**src/rtl/logic_pod_change_compressor.sv**
```systemverilog
// logic_pod_change_compressor
// Forwards only the 8-lane x 20-sample blocks that contain a transition,
// each tagged with the cycle timestamp at which it was sampled. A keyframe
// record opens every contiguous segment, and keepalive records bound the gap
// between emitted records to MAX_IDLE cycles. Records leave through a small
// first-word-fall-through FIFO with a valid/ready handshake.
//
// Build option: define LOGIC_POD_COMPRESS_STATS_EN to add the saturating
// stat_emitted / stat_dropped counters and their output ports.
module logic_pod_change_compressor #(
  parameter int TS_WIDTH   = 32,
  parameter int FIFO_DEPTH = 16,
  parameter int MAX_IDLE   = 1024
) (
  input  logic                clk_250mhz,
  input  logic                rst,
  input  logic                en,
  input  logic [159:0]        samples,
  output logic                out_valid,
  input  logic                out_ready,
  output logic [TS_WIDTH-1:0] out_timestamp,
  output logic [159:0]        out_data,
  output logic                out_keyframe,
  output logic                overflow
`ifdef LOGIC_POD_COMPRESS_STATS_EN
  ,
  output logic [31:0]         stat_emitted,
  output logic [31:0]         stat_dropped
`endif
);

  localparam int LANES  = 8;
  localparam int LANE_W = 20;
  localparam int DATA_W = LANES * LANE_W;
  localparam int PTR_W  = $clog2(FIFO_DEPTH);
  localparam int CNT_W  = PTR_W + 1;
  localparam int IDLE_W = 16;
  // Record layout: {keyframe, timestamp, data}
  localparam int REC_W  = 1 + TS_WIDTH + DATA_W;

  // The state register sits alongside the stage-1 data, so it always
  // describes the enable history of the block currently in stage 2:
  // IDLE = block captured with en low, FIRST = first enabled block,
  // RUN = enabled block following another enabled block.
  typedef enum logic [1:0] {
    ST_IDLE  = 2'd0,
    ST_FIRST = 2'd1,
    ST_RUN   = 2'd2
  } state_t;

  // ---------------------------------------------------------------------
  // Stage 1: timestamp counter, sample capture, enable tracking
  // ---------------------------------------------------------------------
  logic [TS_WIDTH-1:0] ts_q;
  logic [TS_WIDTH-1:0] s1_ts_q;
  logic [DATA_W-1:0]   s1_data_q;
  state_t              state_q;
  state_t              state_d;

  // Next enable state: any cycle with en low returns to IDLE.
  always_comb begin
    state_d = ST_IDLE;
    if (en) begin
      case (state_q)
        ST_IDLE:  state_d = ST_FIRST;
        ST_FIRST: state_d = ST_RUN;
        ST_RUN:   state_d = ST_RUN;
        default:  state_d = ST_IDLE;
      endcase
    end
  end

  // Free-running timestamp plus stage-1 capture of samples, ts and state.
  always_ff @(posedge clk_250mhz) begin
    if (rst) begin
      ts_q      <= '0;
      s1_ts_q   <= '0;
      s1_data_q <= '0;
      state_q   <= ST_IDLE;
    end else begin
      ts_q      <= ts_q + TS_WIDTH'(1);
      s1_ts_q   <= ts_q;
      s1_data_q <= samples;
      state_q   <= state_d;
    end
  end

  // ---------------------------------------------------------------------
  // Stage 2: change detection and emit decision
  // ---------------------------------------------------------------------
  logic [LANES-1:0]  lane_chg;
  logic [LANES-1:0]  lane_last;
  logic [LANES-1:0]  prev_last_q;
  logic [IDLE_W-1:0] idle_q;
  logic [IDLE_W-1:0] idle_d;
  logic              kf_pending_q;
  logic              overflow_q;
  logic              blk_en;
  logic              change;
  logic              keepalive;
  logic              emit;
  logic              push;
  logic              drop;
  logic              pop;
  logic              fifo_full;
  logic              push_kf;

  // Per-lane transition check: adjacent samples inside the block, plus the
  // boundary between the previous enabled block's last sample and bit 0.
  genvar gi;
  generate
    for (gi = 0; gi < LANES; gi++) begin : g_lane
      logic [LANE_W-1:0] lane;
      assign lane          = s1_data_q[LANE_W*gi +: LANE_W];
      assign lane_last[gi] = lane[LANE_W-1];
      assign lane_chg[gi]  = (|(lane[LANE_W-2:0] ^ lane[LANE_W-1:1]))
                             | (lane[0] ^ prev_last_q[gi]);
    end
  endgenerate

  assign blk_en    = (state_q != ST_IDLE);
  assign change    = |lane_chg;
  assign keepalive = (idle_q == IDLE_W'(MAX_IDLE - 1));
  assign emit      = (state_q == ST_FIRST)
                     | ((state_q == ST_RUN) & (change | keepalive));

  // A pop in the same cycle frees a slot, so a full FIFO still accepts.
  assign pop       = out_valid & out_ready;
  assign push      = emit & (~fifo_full | pop);
  assign drop      = emit & fifo_full & ~pop;
  assign push_kf   = (state_q == ST_FIRST) | kf_pending_q;

  // Idle counter restarts on every emit attempt (a dropped record counts
  // too) and whenever the block in stage 2 was captured with en low.
  always_comb begin
    idle_d = idle_q + IDLE_W'(1);
    if (!blk_en || emit) begin
      idle_d = '0;
    end
  end

  // Stage-2 state: idle count, boundary history, drop tracking.
  always_ff @(posedge clk_250mhz) begin
    if (rst) begin
      idle_q       <= '0;
      prev_last_q  <= '0;
      kf_pending_q <= 1'b0;
      overflow_q   <= 1'b0;
    end else begin
      idle_q <= idle_d;
      if (blk_en) begin
        prev_last_q <= lane_last;
      end
      if (drop) begin
        overflow_q   <= 1'b1;
        kf_pending_q <= 1'b1;
      end else if (push) begin
        kf_pending_q <= 1'b0;
      end
    end
  end

  assign overflow = overflow_q;

  // ---------------------------------------------------------------------
  // Output FIFO (first-word-fall-through)
  // ---------------------------------------------------------------------
  logic [REC_W-1:0] fifo_mem [FIFO_DEPTH];
  logic [PTR_W-1:0] wr_ptr_q;
  logic [PTR_W-1:0] wr_ptr_d;
  logic [PTR_W-1:0] rd_ptr_q;
  logic [PTR_W-1:0] rd_ptr_d;
  logic [CNT_W-1:0] count_q;
  logic [CNT_W-1:0] count_d;
  logic [REC_W-1:0] head_rec;

  assign fifo_full = (count_q == CNT_W'(FIFO_DEPTH));

  // Pointer and occupancy update for push/pop.
  always_comb begin
    wr_ptr_d = wr_ptr_q;
    rd_ptr_d = rd_ptr_q;
    count_d  = count_q;
    if (push) begin
      wr_ptr_d = wr_ptr_q + PTR_W'(1);
    end
    if (pop) begin
      rd_ptr_d = rd_ptr_q + PTR_W'(1);
    end
    case ({push, pop})
      2'b10:   count_d = count_q + CNT_W'(1);
      2'b01:   count_d = count_q - CNT_W'(1);
      default: count_d = count_q;
    endcase
  end

  // FIFO bookkeeping; reset discards any stored records.
  always_ff @(posedge clk_250mhz) begin
    if (rst) begin
      wr_ptr_q <= '0;
      rd_ptr_q <= '0;
      count_q  <= '0;
    end else begin
      wr_ptr_q <= wr_ptr_d;
      rd_ptr_q <= rd_ptr_d;
      count_q  <= count_d;
    end
  end

  // Record storage; contents are only meaningful below count_q.
  always_ff @(posedge clk_250mhz) begin
    if (push) begin
      fifo_mem[wr_ptr_q] <= {push_kf, s1_ts_q, s1_data_q};
    end
  end

  // Head of the FIFO drives the outputs; they read zero while empty so the
  // port values are defined out of reset.
  assign head_rec      = fifo_mem[rd_ptr_q];
  assign out_valid     = (count_q != '0);
  assign out_data      = out_valid ? head_rec[DATA_W-1:0] : '0;
  assign out_timestamp = out_valid ? head_rec[DATA_W +: TS_WIDTH] : '0;
  assign out_keyframe  = out_valid & head_rec[REC_W-1];

`ifdef LOGIC_POD_COMPRESS_STATS_EN
  logic [31:0] stat_emitted_q;
  logic [31:0] stat_dropped_q;

  // Saturating counters of pushed and dropped records.
  always_ff @(posedge clk_250mhz) begin
    if (rst) begin
      stat_emitted_q <= '0;
      stat_dropped_q <= '0;
    end else begin
      if (push && (stat_emitted_q != 32'hFFFF_FFFF)) begin
        stat_emitted_q <= stat_emitted_q + 32'd1;
      end
      if (drop && (stat_dropped_q != 32'hFFFF_FFFF)) begin
        stat_dropped_q <= stat_dropped_q + 32'd1;
      end
    end
  end

  assign stat_emitted = stat_emitted_q;
  assign stat_dropped = stat_dropped_q;
`endif

endmodule

```
**config.mk**
```make
export PLATFORM = asap7
export DESIGN_NAME = logic_pod_change_compressor
export DESIGN_NICKNAME = d
export VERILOG_FILES = /design/src/rtl/logic_pod_change_compressor.sv
export SDC_FILE = /design/constraint.sdc
export NUM_CORES = 2
export LEC_CHECK = 0
export BUFFER_PORTS_ARGS = -buffer_cell BUFx4_ASAP7_75t_R
export CELL_PAD_IN_SITES_DETAIL_PLACEMENT = 1
export CELL_PAD_IN_SITES_GLOBAL_PLACEMENT = 2
export CORE_MARGIN = 2
export CORE_UTILIZATION = 38
export CORNER = TC
export DETAILED_ROUTE_END_ITERATION = 8
export PLACE_DENSITY = 0.79
export SYNTH_ARGS = -nofsm -noshare
export SYNTH_HDL_FRONTEND = slang
export SYNTH_SLANG_ARGS = --single-unit
```
**constraint.sdc**
```tcl
# times in ps, capacitances in fF
create_clock -name clk_250mhz -period 625 [get_ports clk_250mhz]
set_input_delay 0 -clock clk_250mhz [delete_from_list [all_inputs] [get_ports clk_250mhz]]
set_output_delay 0 -clock clk_250mhz [all_outputs]
set_load 5 [all_outputs]
```
==> impl_metrics.py <==
metrics = {
    "timing": {
        "max_freq_mhz": 1570,
        "rsz0062_at_grt": "true",
        "worst_slew_pin_slew_ps": 338,
        "final-hold-violation-count": 0,
        "fin_worst_skew_ps": 20.6,
        "setup_viol": 7,
        "max_slew_margin_pct": -5.70,
        "min_period_over_period_pct": 102,
        "fin_ws_ps": -10.4,
        "tns_ps": -44.1,
        "finalCriticalPeriod_ps": 635,
        "slew_violations": 43,
    },
    "yosys": {
        "ys_top_cells_by_count": "DFFHQNx1 (3357), AND3x1 (3185), AOI21x1 (3092)",
        "synth_top_area_share_pct": 41.7,
        "yosysMostFrequentCell": "DFFHQNx1",
        "synth.area.top_cells": "DFFHQNx1 (42%), AOI21x1 (15%), AND3x1 (12%)",
        "ys_ff_latch": 3357,
        "synth_nets": 17600,
        "netlist_area_mm2": 0.00234,
        "synth_area_per_cell_um2": 0.134,
        "synthCells": 17500,
        "synth_flop_cell": "DFFHQNx1",
        "yosysUniqueCellTypes": 37,
        "yosys.area.top_type": "DFFHQNx1",
        "yosys_warnings": 1,
        "yosysSeqAreaShare_pct": 41.7,
        "synthArstFlopShare_pct": 0,
    },
    "global_routing": {
        "grt_pass1_vias": 158000,
        "grt-ovfl-total": 0,
        "track_usage_pct": 13.2,
        "grt_max_degree": 142,
        "grt_pass1_wl_um": 109000,
    },
    "power": {
        "cellLeakagePower_uw": 2.72,
        "power_uw": 21500,
        "p_per_area_mw_per_mm2": 8390,
        "ir_drop_uv": 7460,
    },
    "critical_path": {
        "crit_path_max_fanout": 119,
        "crit_type": "register to output pin",
        "crit_arrival_ps": 635,
        "end_kind": "output pin",
        "critical_path_required_ps": 625,
        "startpoint_type": "register",
    },
    "route": {
        "vias": 182000,
        "routedWlPerCell_um": 4.04,
        "drt_pass1_iterations": 5,
        "drt_iter0_markers": 3392,
        "routed_wl_um": 78700,
        "vias_per_cell": 9.32,
        "drc": 0,
        "ant_nets": 0,
    },
    "clocking": {
        "cts_tree": "done",
        "cts_max_level": 4,
        "cts.path.max_buffers": 4,
        "cts_buffers": 193,
        "cts.sinks": 3357,
        "cts-root-buf": "BUFx16f",
        "cts.clk_slew.worst_paths_ps": 20,
        "clock_latency_ps": 143,
    },
    "outcome": {
        "violations": "max-slew violations, negative setup slack",
        "outcome": "finished with violations",
    },
    "placement": {
        "gp_congestion": 0.561,
        "place_inst": 17500,
        "dpl_cell_area_mm2": 0.00232,
        "hpwl_um": 43400,
        "io_buffers": 358,
    },
    "floorplan": {
        "die_area_mm2": 0.00682,
        "ioPinCount": 359,
        "core_mm2": 0.00614,
        "row_count": 290,
        "initial_core_util_pct": 38.2,
        "fp.dieW_um": 82.6,
        "die_h_um": 82.6,
    },
    "finish": {
        "nFillCells": 36000,
        "drive_gt1_share_pct": 31.8,
        "layout.nets": 18500,
        "fin_cells": 19500,
        "area_delta_synth_final_pct": 9.01,
        "n_antenna_cell": 0,
        "stdcell_area_mm2": 0.00256,
    },
    "hold_path": {
        "hold_path.class": "input pin to register",
    },
    "job": {
        "drv_cap": 0,
    },
}
## registers in the layout (all words and copies together), names as in the netlist, named ones only
register	cells
rd_ptr_q	4
s1_data_q	160
kf_pending_q	1
idle_q	16
s1_ts_q	32
prev_last_q	8
count_q	5
state_q	2
ts_q	32
fifo_mem	3088
overflow	1
wr_ptr_q	4
## final cells by class
class / instances / area (um2) / share of cell area, %
clock buffer: 307 / 102 / 4.00
clock inverter: 38 / 7.42 / 0.290
inverter: 397 / 17.8 / 0.698
multi-input combinational: 11600 / 1170 / 45.7
sequential: 3357 / 979 / 38.3
tap: 1018 / 29.7 / 1.16
timing repair buffer: 2729 / 253 / 9.89
## critical path, cell delays in order (launching register included)
cell and delay [ps]:
DFFHQNx3 73, BUFx6f 29, BUFx6f 35, BUFx12f 36
AND2x2 66, AO21x1 24, OA21x2 25, OAI21x1 9
OA211x2 36, OA21x2 26, BUFx4 31
## cells by family after synthesis
| kind of cell | share of synthesized area [%] |
|---|---|
| AO/OA/AOI/OAI | 30.2 |
| XOR/XNOR | 0.150 |
| adder cells (fa/ha/maj) | 0.0174 |
| buffers and inverters | 8.52 |
| flip-flops | 41.7 |
| AND/OR/NAND/NOR | 19.4 |
## metal layers
metal	share of wire [%]	up-vias	global-route usage, %	wire (um)
M1	-	62400	-	-
M2	39	107000	32.4	30900
M3	49	11400	27.5	38600
M4	10	862	2.85	8070
M5	1.5	6	1.24	1160
M6	0.0013	0	0	1
M7	0	-	0	0
## repair_timing
action	4_1_cts	5_1_grt
cloned	0	6
endpoints found under the setup margin	1904	1425
setup buffers	13	12
hold buffers	1559	0
pin swaps	2	27
gates resized for setup	17	41
endpoints found under the hold margin	312	0
## power by group
group	internal [uW]	total, uW	switching, uW	leakage [uW]
logic	3120	7410	4290	1.82
registers	7430	7910	480	0.723
clock network	3670	6140	2470	0.170
total	14200	21500	7240	2.72
## final timing paths
path                       from               end  slack (ps)  cells after the start
setup reg to reg  s1_data_q[34]  fifo_mem[10][65]           1                     10
setup / recovery       register      out_data[10]         -10                     10
hold / removal      samples[93]     s1_data_q[93]          39                     11
hold reg to reg        ts_q[31]       s1_ts_q[31]          52                      1
## through the flow
step                      setup WS (ps)  utilization, %  hold slack, ps
after floorplan                     140               -            1.85
after CTS                        0.0709            41.5          0.0641
after global routing              -33.6            41.6            22.8
after detailed placement          -5.47            37.8            30.6
final                             -10.4            41.6            38.6
after global placement           -0.810            37.8            30.5
## layout by cell type, fill, tap and decap left out, drive strengths merged, types with 3 or more instances in the layout
cell type / netlist / routed
OR2: 18 / 18
CKINVDC: 0 / 13
XNOR2: 3 / 3
OAI21: 789 / 789
OA211: 739 / 739
AND3: 3185 / 3185
XOR2: 19 / 19
AO22: 8 / 8
AO21: 1189 / 1189
OA21: 611 / 611
OR3: 42 / 42
INV: 397 / 422
DFFHQN: 3357 / 3357
NOR2: 37 / 37
NAND3: 4 / 4
NAND2: 434 / 434
AND4: 24 / 24
BUF: 2066 / 3036
AOI21: 3092 / 3092
OR4: 45 / 45
OR5: 8 / 8
AND2: 1374 / 1374
Note: power is estimated with default switching activity, not from simulation.
